$ cat config.mk
export PLATFORM = ihp-sg13g2
export DESIGN_NAME = voice_allocator
export DESIGN_NICKNAME = d
export VERILOG_FILES = /design/src/rtl/voice_allocator.sv
export SDC_FILE = /design/constraint.sdc
export NUM_CORES = 1
export LEC_CHECK = 0
export ABC_AREA = 1
export BUFFER_PORTS_ARGS = -buffer_cell sg13g2_buf_4
export CAP_MARGIN = 20
export CELL_PAD_IN_SITES_DETAIL_PLACEMENT = 1
export CELL_PAD_IN_SITES_GLOBAL_PLACEMENT = 1
export CORE_MARGIN = 20
export CORE_UTILIZATION = 34
export DETAILED_ROUTE_END_ITERATION = 7
export PLACE_DENSITY = 0.69
export SLEW_MARGIN = 0
export SYNTH_ARGS = -nofsm -noshare
export SYNTH_HDL_FRONTEND = slang
export SYNTH_SLANG_ARGS = --single-unit
$ cat constraint.sdc
create_clock -name clk -period 1.3 [get_ports clk]
set_input_delay 0 -clock clk [delete_from_list [all_inputs] [get_ports clk]]
set_output_delay 0 -clock clk [all_outputs]
set_load 0.01 [all_outputs]
$ cat src/rtl/voice_allocator.sv
// voice_allocator: schedules (note, duration) requests onto a bank of note_player voices.
// A request is placed on the lowest-index free voice, which is strobed with the note and then
// counted down on each enabled beat. When its count expires, the voice gets a rest (note 0) and is freed.
// Optional feature macro: VOICE_STEAL_EN. When it is defined and every voice is busy, a request
// takes over the voice at a round-robin steal pointer instead of waiting.
//
// Handshake: new_note_ready is a combinational function of registered state and reset only.
// A request is taken on any rising edge where new_note_valid & new_note_ready.
// The requester must hold note and duration stable while valid is high and ready is low.
module voice_allocator #(
  parameter int NUM_VOICES = 3,
  parameter int NOTE_WIDTH = 6,
  parameter int DUR_WIDTH  = 6
) (
  input  logic                             clk,
  input  logic                             reset,
  input  logic                             play_enable,
  input  logic                             beat,
  input  logic                             new_note_valid,
  input  logic [NOTE_WIDTH-1:0]            new_note,
  input  logic [DUR_WIDTH-1:0]             new_duration,
  output logic                             new_note_ready,
  output logic [NUM_VOICES*NOTE_WIDTH-1:0] note_to_load,
  output logic [NUM_VOICES-1:0]            load_new_note,
  output logic [NUM_VOICES-1:0]            voice_active,
  output logic                             all_idle
);

  localparam int PTR_W = (NUM_VOICES > 1) ? $clog2(NUM_VOICES) : 1;

  logic [DUR_WIDTH-1:0]             r_count [NUM_VOICES];
  logic [NUM_VOICES-1:0]            r_active;
  logic [NUM_VOICES-1:0]            r_load;
  logic [NUM_VOICES*NOTE_WIDTH-1:0] r_note;

  logic                  w_any_free;
  logic [PTR_W-1:0]      w_free_idx;
  logic [PTR_W-1:0]      w_target;
  logic                  w_ready;
  logic                  w_take;
  logic                  w_tick;
  logic [NUM_VOICES-1:0] w_expire;
  logic [NUM_VOICES-1:0] w_sel;

`ifdef VOICE_STEAL_EN
  logic [PTR_W-1:0] r_steal_ptr;
`endif

  // Find the lowest-index free voice, using only registered state.
  always_comb begin
    w_any_free = 1'b0;
    w_free_idx = '0;
    for (int v = NUM_VOICES - 1; v >= 0; v--) begin
      if (!r_active[v]) begin
        w_any_free = 1'b1;
        w_free_idx = PTR_W'(v);
      end
    end
  end

  // Choose the target voice and decide whether the request is taken.
  always_comb begin
`ifdef VOICE_STEAL_EN
    w_ready  = ~reset;
    w_target = w_any_free ? w_free_idx : r_steal_ptr;
`else
    w_ready  = w_any_free & ~reset;
    w_target = w_free_idx;
`endif
    // A zero-duration request completes the handshake but loads nothing.
    w_take = new_note_valid & w_ready & (new_duration != '0);
    w_tick = beat & play_enable;
    for (int v = 0; v < NUM_VOICES; v++) begin
      w_sel[v]    = w_take & (w_target == PTR_W'(v));
      w_expire[v] = w_tick & r_active[v] & (r_count[v] == DUR_WIDTH'(1));
    end
  end

  // Per-voice state. A new note has priority over an expiry on the same voice, so a stolen
  // voice that is expiring this cycle gets only the new-note load and no rest.
  always_ff @(posedge clk) begin
    if (reset) begin
      r_active <= '0;
      r_load   <= '0;
      r_note   <= '0;
      for (int v = 0; v < NUM_VOICES; v++) r_count[v] <= '0;
    end else begin
      for (int v = 0; v < NUM_VOICES; v++) begin
        r_load[v] <= w_sel[v] | w_expire[v];
        if (w_sel[v]) begin
          r_note[v*NOTE_WIDTH +: NOTE_WIDTH] <= new_note;
          r_active[v]                        <= 1'b1;
          r_count[v]                         <= new_duration;
        end else begin
          if (w_expire[v]) begin
            r_note[v*NOTE_WIDTH +: NOTE_WIDTH] <= '0;
            r_active[v]                        <= 1'b0;
          end
          if (w_tick && r_active[v] && (r_count[v] != '0))
            r_count[v] <= r_count[v] - DUR_WIDTH'(1);
        end
      end
    end
  end

`ifdef VOICE_STEAL_EN
  // The steal pointer advances only when a request actually takes over a busy voice.
  always_ff @(posedge clk) begin
    if (reset) begin
      r_steal_ptr <= '0;
    end else if (w_take && !w_any_free) begin
      if (r_steal_ptr == PTR_W'(NUM_VOICES - 1)) r_steal_ptr <= '0;
      else                                       r_steal_ptr <= r_steal_ptr + PTR_W'(1);
    end
  end
`endif

  // Drive the outputs from the registered state.
  always_comb begin
    new_note_ready = w_ready;
    note_to_load   = r_note;
    load_new_note  = r_load;
    voice_active   = r_active;
    all_idle       = ~|r_active;
  end

endmodule

# Word-level counts from Yosys, hierarchy flattened
# Memories as Yosys holds them, arrays and structs flattened.
# Index checks and enable logic that the tools add are counted.
# op_classes
reduce_logical	16
n_eq_ne	5
n_mul	0
shift	0
muxes	47
add_sub_neg	3
n_div	0
bitwise	23
magnitude_cmp	0
# op_table
op	count
$mux 6	12
$mux 1	32
$reduce_bool 6->1	4
$eq 6x1->1 const B	3
$sub 6x1->6 const B	3
$and 1x1->1	13
$or 1x1->1	9
$logic_and 1x1->1	6
$mux 2	3
$reduce_bool 2->1	3
$reduce_or 3->1	1
$eq 2x1->1 const B	1
$eq 2x2->1 const B	1
$logic_not 2->1	1
$logic_not 1->1	1
$not 1->1	1
# totals
mem_count	1
latchBits	0
rom_bits	0
ramBits	18
inputBits	17
register_bits	24
out_inout_bits	26
word_cells	102
# memory_table
name	depth	word_bits	read_ports	rd_clocked_by_memory_dff	write_ports	line	source
r_count	3	6	3	0	3	31	logic [DUR_WIDTH-1:0] r_count [NUM_VOICES];

# Depth between registers and ports, before layout
# Gate-level depths: netlist of the first run.
# logic_depth
depth_word	12
mapped_depth	12
mapped_depth_nobuf	12

# Worst setup path after synthesis of the first run
# OpenSTA, ideal clock, no wires.
# synth_timing
kind	register to register
from	memory r_count[1][0]
to	memory r_count[2][4]
setup_ns	0.118
stages_incl_launch_ff	13
period_less_slack_ns	1.115
path_buffers	0
path_slack_ns	0.185
arrival_time_ns	0.997
path_cell_list	dfrbpq_1 > nor2_2 > nand2_2 > nor2_2 > nand3_1 > nand2_2 > nand2_2 > nor2b_2 > nand2_2 > nand2_2 > nand2_2 > nand2_2 > nand2_2
# synth_rtl
element	line
start, declared	31

==> metrics.md, run 1 <==
| Metric | Value |
|---|---|
| Clock tree from TritonCTS | done |
| Most used flip-flop cell after synthesis | sg13g2_dfrbpq_1 |
| Number of max-slew violations in the final report | 0 |
| Final worst path period share | 93.5% |
| Buffer type at the clock tree root | sg13g2_buf_4 |
| Warnings, synthesis | 1 |
| DPL Wire Length | 7.32 mm |
| Post-Synthesis Cell Area | 4030 sq um |
| Max Fanout on Critical Path | 6 |
| Cell count after synthesis | 273 |
| Antenna violations before repair | 0 |
| Diodes inserted | 0 |
| Critical Path Slowest Stage Cell | sg13g2_dfrbpq_1 |
| Most frequent cells in the layout | sg13g2_buf_4, sg13g2_dfrbpq_1, sg13g2_tiehi, sg13g2_nand2_1, sg13g2_nor2_1 |
| Accumulated negative setup slack | 0 ns |
| Drt total wl | 9.56 mm |
| HP Class | primary input to flip-flop |
| Setup violation total in the final timing report | 0 |
| Pin count of the biggest net entering global routing | 9 |
| Detailed-route via count | 2131 |
| Worst Max-Slew Pin Slew | 0.226 ns |
| Max Clock Skew | 0.00783 ns |
| Critical path's largest stage delay | 0.20 ns |
| Count of final hold-check violations | 0 |
| Clock latency on the worst-skew pair | 0.23 ns |
| Static Leak | 0.366 uW |
| Detailed-routing wirelength on Metal2 | 5.49 mm |
| Die Y | 149 microns |
| Net count, final | 416 |
| Number of buffers added by the clock tree synthesis step | 9 |
| Area of the multi-input gates | 1750 sq um |
| Die width | 149 microns |
| Worst path setup slack after routing | 0.0849 ns |
| 1st-iter DRT viols | 75 |
| Worst setup path class | flip-flop to flip-flop |
| Maximum number of buffers from clock root to sink | 2 |
| Number of flip-flops and latches in the synthesized netlist | 42 |
| Proportion of synthesized chip area in sequential cells | 51.1% |
| Average footprint of a synthesized cell | 14.7 sq um |
| Total power density per cell area | 497 nW/um^2 |
| Count of max-cap constraint violations | 0 |
| Min-Delay Endpoint | r_count[2][4] |
| First-pass GRT wire length | 14.9 mm |
| Clock-pin slew reported for the worst setup and hold paths after clock tree synthesis | 0.05 ns |
| Worst slack at placement | 0.0144 ns |
| Status | complete, no violations |
| Via density | 5.29 |
| Gr usage total | 6.12% |
| Total overflow reported by the global router | 0 |
| Port Buf Inserts | 42 |
| Area enclosed by the die boundary | 22100 sq um |
| Number of levels in the clock H-tree | 3 |
| Depth of the worst register-to-register path | 12 |
| Worst Setup End Kind | flip-flop |
| Routed length per instance | 23.7 microns |
| Number of I/O pins | 43 |
| Starting utilization of the core area | 35.1% |
| Wire length on Metal3 | 3.98 mm |
| Number of rows created at floorplan | 28 |
| Clk sinks | 42 |
| Startpoint kind of the worst setup timing path | flip-flop |
| End of the worst register-to-register path | r_count[2][4] |
| Worst VDD drop | 0.00602 V |
| FMAX | 823 MHz |
| Ratio of cells with drive above 1 in the final layout | 21.6% |
| Hold Path Cell Cnt | 5 |
| Data arrival, critical path | 1.34 ns |
| Metal4 wire length | 73 microns |
| Post-route ant nets | 0 |
| Count of filler cells inserted in the layout | 832 |
| Total core area | 11500 sq um |
| Startpoint of the most critical register-to-register path | r_count[1][2] |
| Via count of the first global-routing pass | 2318 |
| Worst path buffer plus inverter count | 1 |
| CP Cell Sequence | inv_1 -> nand2_2 -> nor2_2 -> nand3_1 -> nand2_2 -> nand2_2 -> nor2b_2 -> nand2_2 -> nand2_2 -> nand2_2 -> nand2_2 -> nand2_2 |
| Utilization of the core after routing | 47.6% |
| Area occupied by registers | 2060 sq um |
| Layout-stage area growth over the synthesis result | 35.8% |
| Final Critical Period | 1.22 ns |
| Number of max-fanout violations in the final report | 0 |
| Number of detailed-route iterations in the first pass | 4 |
| Post-route worst hold slack | 0.0155 ns |
| Well tap count | 0 |
| Number of distinct library cell variants in the gate-level netlist after synthesis | 30 |
| Global placer's final weighted congestion | 0.465 |
| Min-delay src | new_duration[4] |
| Relative slew margins | 91.0% |
| Cell with the most instances on the worst path | sg13g2_nand2_2 |
| R2r setup slk | 0.08 ns |
| Residual DRC | 0 |
| Top cell family by delay on the critical path | simple AND/OR/NAND/NOR gates |
| Most frequent standard cell in the layout excluding fill and tap cells | sg13g2_buf_4 |
| Required arrival time at the worst endpoint | 1.42 ns |
-- cells by family after synthesis --
logic type / share of synthesized area [%]
buffers and inverters: 5.68
and+or+nand+nor: 26.9
other: 0.180
xor gates and xnor gates: 0.721
DFF: 51.1
AOI/OAI and AO/OA: 15.4
-- synth_stat cells (2+ instances only) --
library cell / number / area, sq um
sg13g2_nor2_1: 43 / 312
sg13g2_dfrbpq_1: 42 / 2060
sg13g2_nand2_1: 41 / 298
sg13g2_inv_1: 28 / 152
sg13g2_a21oi_1: 25 / 227
sg13g2_o21ai_1: 21 / 191
sg13g2_a22oi_1: 16 / 174
sg13g2_nand3_1: 12 / 109
sg13g2_nand2_2: 8 / 87.1
sg13g2_nor2_2: 6 / 65.3
sg13g2_nor2b_1: 4 / 36.3
sg13g2_nor3_1: 3 / 27.2
sg13g2_a21oi_2: 2 / 29.0
sg13g2_buf_1: 2 / 14.5
sg13g2_inv_2: 2 / 14.5
sg13g2_nand2b_1: 2 / 18.1
sg13g2_nand4_1: 2 / 21.8
sg13g2_nor2b_2: 2 / 25.4
-- worst reg2reg max path: cells and delay by family, from the launching register on --
kind,cells,stage delay [ns]
flops,1,0.20
simple gates,11,0.83
buf+inv,1,0.08
-- how the worst max path moves through the flow --
stage                    startpoint         endpoint  slack [ns]  cells past startpoint
floorplan             r_count[1][0]    r_count[2][4]        0.19                     12
global placement      r_count[2][0]    r_count[2][1]        0.01                      9
detailed placement    r_count[2][0]    r_count[2][1]        0.01                      9
CTS                 new_duration[0]  note_to_load[9]        0.03                     11
global route          r_count[2][0]    r_count[2][2]       -0.03                      9
finish                r_count[1][2]    r_count[2][4]        0.08                     12
-- what timing repair did --
| item | 4_1_cts | 5_1_grt |
|---|---|---|
| setup endpoints to repair | 1 | 32 |
| gates resized for setup | 1 | 10 |
| setup buffers | 0 | 8 |
| hold endpoints to repair | 24 | 0 |
| pin swaps | 0 | 5 |
| hold buffers | 11 | 0 |
-- flip-flops by register name, indices dropped and copies added, names as in the netlist --
name and cells:
note_to_load 18, r_count 18, load_new_note 3, voice_active 3
-- per-layer routing --
| metal | GRT usage, % | vias up | share of wire (%) |
|---|---|---|---|
| Metal1 | - | 1153 | - |
| Metal2 | 16.2 | 959 | 57 |
| Metal3 | 9.17 | 16 | 42 |
| Metal4 | 0 | 3 | 0.76 |
| Metal5 | 0 | - | 0.15 |
-- where the power goes --
group          internal [uW]  switching (uW)  total [uW]
Clock                    268             315         583
Sequential              1810            32.1        1840
Combinational            128             163         290
Total                   2210             510        2720
-- cell type report --
type | count | share of cell area (%)
flip-flops and latches | 42 | 37.6
multi-input cells | 195 | 32.0
clock buffers | 9 | 2.39
repair buffers | 79 | 18.8
inverters | 30 | 3.09
clock inverters | 6 | 0.597
tie cells | 42 | 5.58
-- metrics by stage --
stage	total power [uW]	cell area, sq um	cells
4_1_cts	2720	5350	395
3_5_place_dp	2120	5000	369
6_report	2720	5470	403
2_1_floorplan	2000	4320	314
5_1_grt	2830	5470	403
3_3_place_gp	2120	5000	369
(Power assumes the default switching activity.)
==> run 2, diff against run 1 <==
--- a/config.mk
+++ b/config.mk
@@ -13,6 +13,7 @@
 export CORE_MARGIN = 20
 export CORE_UTILIZATION = 34
 export DETAILED_ROUTE_END_ITERATION = 7
+export GPL_ROUTABILITY_DRIVEN = 0
 export PLACE_DENSITY = 0.69
 export SLEW_MARGIN = 0
 export SYNTH_ARGS = -nofsm -noshare
==> constraint.sdc (replaced) <==
create_clock -name clk -period 1.38 [get_ports clk]
set_input_delay 0 -clock clk [delete_from_list [all_inputs] [get_ports clk]]
set_output_delay 0 -clock clk [all_outputs]
set_load 0.01 [all_outputs]
==> metrics.md, run 2 (synthesized netlist as in run 1, its figures left out) <==
| Metric | Value |
|---|---|
| Status | complete, no violations |
| Drt total wl | 9.47 mm (-0.97%) |
| Number of rows created at floorplan | 28 (unchanged) |
| Count of max-cap constraint violations | 0 (unchanged) |
| Worst Setup End Kind | flip-flop |
| Relative slew margins | 88.7% (-2.3 points) |
| Die Y | 149 microns (unchanged) |
| Max Clock Skew | 0.00626 ns (-0.00157 ns) |
| Worst setup path class | primary input to flip-flop |
| 1st-iter DRT viols | 118 (+57%) |
| Total overflow reported by the global router | 0 (unchanged) |
| Count of filler cells inserted in the layout | 840 (+0.96%) |
| Count of final hold-check violations | 0 (unchanged) |
| Utilization of the core after routing | 47.1% (-0.55 points) |
| Port Buf Inserts | 42 (unchanged) |
| Pin count of the biggest net entering global routing | 9 (unchanged) |
| Layout-stage area growth over the synthesis result | 34.2% |
| Final Critical Period | 1.22 ns |
| Required arrival time at the worst endpoint | 1.48 ns (+0.06 ns) |
| Unrepaired setup endpoints after global routing | no |
| Clock tree from TritonCTS | done |
| Clock latency on the worst-skew pair | 0.23 ns (about the same) |
| Worst Max-Slew Pin Slew | 0.284 ns (+0.0581 ns) |
| Number of max-fanout violations in the final report | 0 (unchanged) |
| Post-route worst hold slack | 0.117 ns (+0.102 ns) |
| Startpoint kind of the worst setup timing path | primary input |
| Area occupied by registers | 2060 sq um (unchanged) |
| Number of I/O pins | 43 (unchanged) |
| DPL Wire Length | 7.50 mm (+2.4%) |
| Ratio of cells with drive above 1 in the final layout | 19.5% (-2.0 points) |
| Area of placed instances | 4990 sq um (-0.29%) |
| Worst VDD drop | 0.00527 V (-12%) |
| Gr usage total | 6.18% (+0.064 points) |
| Power, Total | 2550 uW (-6.2%) |
| Net count, final | 412 (-0.96%) |
| Number of buffers added by the clock tree synthesis step | 9 (unchanged) |
| Via count of the first global-routing pass | 2282 (-1.6%) |
| Maximum number of buffers from clock root to sink | 2 (unchanged) |
| Die width | 149 microns (unchanged) |
| Area of the multi-input gates | 1730 sq um (-0.83%) |
| Area enclosed by the die boundary | 22100 sq um (unchanged) |
| Total power density per cell area | 471 nW/um^2 (-5.1%) |
| FMAX | 823 MHz |
| Total core area | 11500 sq um (unchanged) |
| Via density | 5.28 (-0.14%) |
| Static Leak | 0.368 uW (+0.61%) |
| Clk sinks | 42 (unchanged) |
| First-pass GRT wire length | 15.0 mm (+0.48%) |
| Diodes inserted | 0 (unchanged) |
| Max Fanout on Critical Path | 6 (unchanged) |
| Routed length per instance | 23.7 microns (about the same) |
| Setup violation total in the final timing report | 0 (unchanged) |
| Number of detailed-route iterations in the first pass | 4 (unchanged) |
| Accumulated negative setup slack | 0 ns (unchanged) |
| Number of max-slew violations in the final report | 0 (unchanged) |
| Residual DRC | 0 (unchanged) |
| Finished Cell Area | 5400 sq um (-1.2%) |
| Clock-pin slew reported for the worst setup and hold paths after clock tree synthesis | 0.05 ns (about the same) |
| HP Class | primary input to flip-flop |
| Most frequent cells in the layout | sg13g2_buf_4, sg13g2_nor2_1, sg13g2_dfrbpq_1, sg13g2_tiehi, sg13g2_nand2_1 |
| Post-route ant nets | 0 (unchanged) |
| Starting utilization of the core area | 35.1% (unchanged) |
| Antenna violations before repair | 0 (unchanged) |
| Number of levels in the clock H-tree | 3 (unchanged) |
| Well tap count | 0 (unchanged) |
| Most frequent standard cell in the layout excluding fill and tap cells | sg13g2_buf_4 |
| Buffer type at the clock tree root | sg13g2_buf_4 |
| Data arrival, critical path | 1.31 ns (-0.03 ns) |
| Final worst path period share | 88.1% |
| Detailed-route via count | 2107 (-1.1%) |
run 2: cell count changes in the layout (fill, tap and decap cells not counted):
cell	change
sg13g2_buf_8	-1
sg13g2_inv_1	+1
sg13g2_buf_2	-2
sg13g2_inv_2	-1
sg13g2_dlygate4sd3_1	+1
sg13g2_nor2b_2	-1
sg13g2_nor2_1	+3
sg13g2_buf_1	-1
sg13g2_nor2_2	-3
sg13g2_buf_4	-1
sg13g2_nor2b_1	+1
run 2: per-layer routing:
layer   wire length, microns  up-vias  GRT usage, %
Metal4                   111        0             0
Metal3                  3890       28          9.07
Metal2                  5470      932          16.6
Metal1                     -     1147             -
Metal5                     0        -             0
run 2: worst max-delay path, stage by stage:
cell and delay [ns]:
sg13g2_dlygate4sd3_1 0.36, sg13g2_buf_4 0.11, sg13g2_nor2_1 0.03, sg13g2_nand2_1 0.04, sg13g2_nor2b_1 0.03, sg13g2_nor2b_1 0.13, sg13g2_nand3_1 0.12, sg13g2_buf_4 0.10
sg13g2_inv_1 0.05, sg13g2_buf_1 0.15, sg13g2_a22oi_1 0.11, sg13g2_nor2_1 0.09
run 2: path summary, 6_finish.rpt:
| path | slack [ns] | endpoint | cells after the start | startpoint |
|---|---|---|---|---|
| worst max-delay path | 0.16 | note_to_load[13] | 12 | new_duration[1] |
| worst min-delay path | 0.12 | voice_active[1] | 3 | reset |
| worst max register to register | 0.17 | r_count[2][2] | 9 | r_count[2][0] |
| worst min register to register | 0.30 | r_count[2][5] | 2 | r_count[2][5] |
run 2: per-stage QoR:
| stage | setup slack (ns) | instances |
|---|---|---|
| after CTS | 0.0921 | 393 |
| after global placement | 0.152 | 367 |
| after detailed placement | 0.112 | 367 |
| after floorplan | 0.265 | 314 |
| after global routing | 0.0273 | 399 |
| final | 0.165 | 399 |
run 2: area by class of cell:
class	count	area share, %
multi-input combinational	195	32.1
clock inverter	6	0.604
timing repair buffer	75	18.1
inverter	30	3.09
sequential	42	38.1
tie	42	5.64
clock buffer	9	2.42
run 2: repair_timing:
| action | CTS | global route |
|---|---|---|
| hold buffers | 11 | 1 |
| endpoints found under the hold margin | 22 | 1 |
| setup buffers | 0 | 5 |
| endpoints found under the setup margin | 0 | 12 |
| resized for setup | 0 | 1 |
run 2: power by group:
part           total (uW)  switching [uW]  internal, uW
Sequential           1730            29.7          1700
Combinational         264             148           116
Clock                 549             295           253
Total                2550             473          2070
==> run 3, diff against run 2 <==
==> constraint.sdc (replaced) <==
create_clock -name clk -period 1.38 [get_ports clk]
set_input_delay 0.345 -clock clk [delete_from_list [all_inputs] [get_ports clk]]
set_output_delay 0.345 -clock clk [all_outputs]
set_load 0.01 [all_outputs]
==> metrics.md, run 3 (synthesized netlist as in run 1, its figures left out) <==
| Metric | Value |
|---|---|
| Status | complete, no violations |
| Worst Setup End Kind | flip-flop |
| Critical Path Slowest Stage Cell | sg13g2_dfrbpq_1 |
| Starting utilization of the core area | 35.1% (unchanged) |
| Most frequent cells in the layout | sg13g2_buf_4, sg13g2_nor2_1, sg13g2_dfrbpq_1, sg13g2_tiehi, sg13g2_nand2_1 |
| Drt total wl | 8.81 mm (-7.0%) |
| Gr usage total | 5.73% (-0.45 points) |
| Cell with the most instances on the worst path | sg13g2_nand2_2 |
| Most frequent standard cell in the layout excluding fill and tap cells | sg13g2_buf_4 |
| Buffer type at the clock tree root | sg13g2_buf_4 |
| Relative slew margins | 89.5% (+0.83 points) |
| Final worst path period share | 90.4% (+2.3 points) |
| Number of rows created at floorplan | 28 (unchanged) |
| Ratio of cells with drive above 1 in the final layout | 20.1% (+0.55 points) |
| Number of buffers added by the clock tree synthesis step | 9 (unchanged) |
| Hold-fix buffers, CTS | 0 (-11) |
| Die Y | 149 microns (unchanged) |
| Antenna violations before repair | 0 (unchanged) |
| Diodes inserted | 0 (unchanged) |
| Detailed-route via count | 2013 (-4.5%) |
| Number of levels in the clock H-tree | 3 (unchanged) |
| Via count of the first global-routing pass | 2192 (-3.9%) |
| Worst path buffer plus inverter count | 0 (-5) |
| CP Cell Sequence | nor2_2 -> nand2_2 -> nor2_2 -> nand3_1 -> nand2_2 -> nand2_2 -> nor2b_2 -> nand2_2 -> nand2_2 -> nand2_2 -> nand2_2 -> nand2_2 |
| 1st-iter DRT viols | 83 (-30%) |
| Post-route ant nets | 0 (unchanged) |
| Count of max-cap constraint violations | 0 (unchanged) |
| Accumulated negative setup slack | 0 ns (unchanged) |
| Number of max-slew violations in the final report | 0 (unchanged) |
| Required arrival time at the worst endpoint | 1.51 ns (+0.03 ns) |
| Well tap count | 0 (unchanged) |
| Total power density per cell area | 485 nW/um^2 (+2.9%) |
| Critical path startpoint | r_count[1][1] |
| Final Critical Period | 1.25 ns (+0.0319 ns) |
| Worst setup path class | flip-flop to flip-flop |
| Clock latency on the worst-skew pair | 0.23 ns (about the same) |
| Startpoint of the most critical register-to-register path | r_count[1][1] |
| Residual DRC | 0 (unchanged) |
| Number of detailed-route iterations in the first pass | 4 (unchanged) |
| Worst Max-Slew Pin Slew | 0.263 ns (-0.0209 ns) |
| Routed length per instance | 22.7 microns (-4.3%) |
| FMAX | 802 MHz (-2.6%) |
| Layout-stage area growth over the synthesis result | 29.4% |
| Count of final hold-check violations | 0 (unchanged) |
| Max Clock Skew | 0.00529 ns (-0.000971 ns) |
| Total overflow reported by the global router | 0 (unchanged) |
| Clock tree from TritonCTS | done |
| Die width | 149 microns (unchanged) |
| Finished Cell Area | 5210 sq um (-3.6%) |
| Data arrival, critical path | 1.37 ns (+0.06 ns) |
| HP Class | primary input to flip-flop |
| Clk sinks | 42 (unchanged) |
| Area of placed instances | 5040 sq um (+1.1%) |
| Clock-pin slew reported for the worst setup and hold paths after clock tree synthesis | 0.05 ns (about the same) |
| First-pass GRT wire length | 13.9 mm (-7.1%) |
| Total core area | 11500 sq um (unchanged) |
| Startpoint kind of the worst setup timing path | flip-flop |
| Critical path's largest stage delay | 0.23 ns (-0.13 ns) |
| Max Fanout on Critical Path | 6 (unchanged) |
| Top cell family by delay on the critical path | simple AND/OR/NAND/NOR gates |
| Min-delay src | reset |
| Worst VDD drop | 0.00721 V (+37%) |
| Unrepaired setup endpoints after global routing | no |
| Pin count of the biggest net entering global routing | 9 (unchanged) |
| DPL Wire Length | 7.16 mm (-4.5%) |
| Maximum number of buffers from clock root to sink | 2 (unchanged) |
| Static Leak | 0.375 uW (+1.8%) |
| Net count, final | 401 (-2.7%) |
| Port Buf Inserts | 42 (unchanged) |
| Number of max-fanout violations in the final report | 0 (unchanged) |
| Via density | 5.19 (-1.8%) |
| Setup violation total in the final timing report | 0 (unchanged) |
| Number of I/O pins | 43 (unchanged) |
| Area enclosed by the die boundary | 22100 sq um (unchanged) |
[run 3: cell count changes in the layout (fill, tap and decap cells not counted), sizes merged]
cell	previous run	this run
dlygate4sd3	12	0
buf	72	73
[run 3: what timing repair did]
item,in CTS,in global routing
setup endpoints to repair,0,5
setup buffers,0,0
resized for setup,0,1
[run 3: through the flow]
stage	power [uW]	utilization, %	instances	hold slack, ns	setup WS [ns]
after global routing	2630	45.4	388	0.259	0.0123
after floorplan	1890	-	314	0.271	0.151
final	2530	45.4	388	0.275	0.133
after global placement	1990	43.9	373	0.291	-0.0333
after detailed placement	1990	43.9	373	0.292	-0.0745
after CTS	2550	45.4	388	0.268	0.124
[run 3: final cells by class]
| type | instances | area [sq um] |
|---|---|---|
| Fill cell | 859 | 6270 |
| Sequential cell | 42 | 2060 |
| Multi-Input combinational cell | 195 | 1740 |
| Timing Repair Buffer | 64 | 782 |
| Tie cell | 42 | 305 |
| Inverter | 30 | 167 |
| Clock buffer | 9 | 131 |
| Clock inverter | 6 | 32.7 |
[run 3: report_power, final]
group	internal (uW)	switching (uW)
Clock	253	301
Combinational	98.7	141
Sequential	1700	28.7
[run 3: worst paths after layout]
| path | cells after the start | slack [ns] | to |
|---|---|---|---|
| setup / recovery | 12 | 0.13 | r_count[2][4] |
| setup reg to reg | 12 | 0.13 | r_count[2][4] |
| hold reg to reg | 2 | 0.31 | note_to_load[2] |
| hold / removal | 2 | 0.28 | voice_active[2] |
[run 3: per-layer routing]
| layer | vias up | GRT usage, % | wire length (microns) |
|---|---|---|---|
| Metal5 | - | 0 | 0 |
| Metal3 | 6 | 8.78 | 3760 |
| Metal1 | 1121 | - | - |
| Metal4 | 0 | 0 | 28 |
| Metal2 | 886 | 14.9 | 5010 |
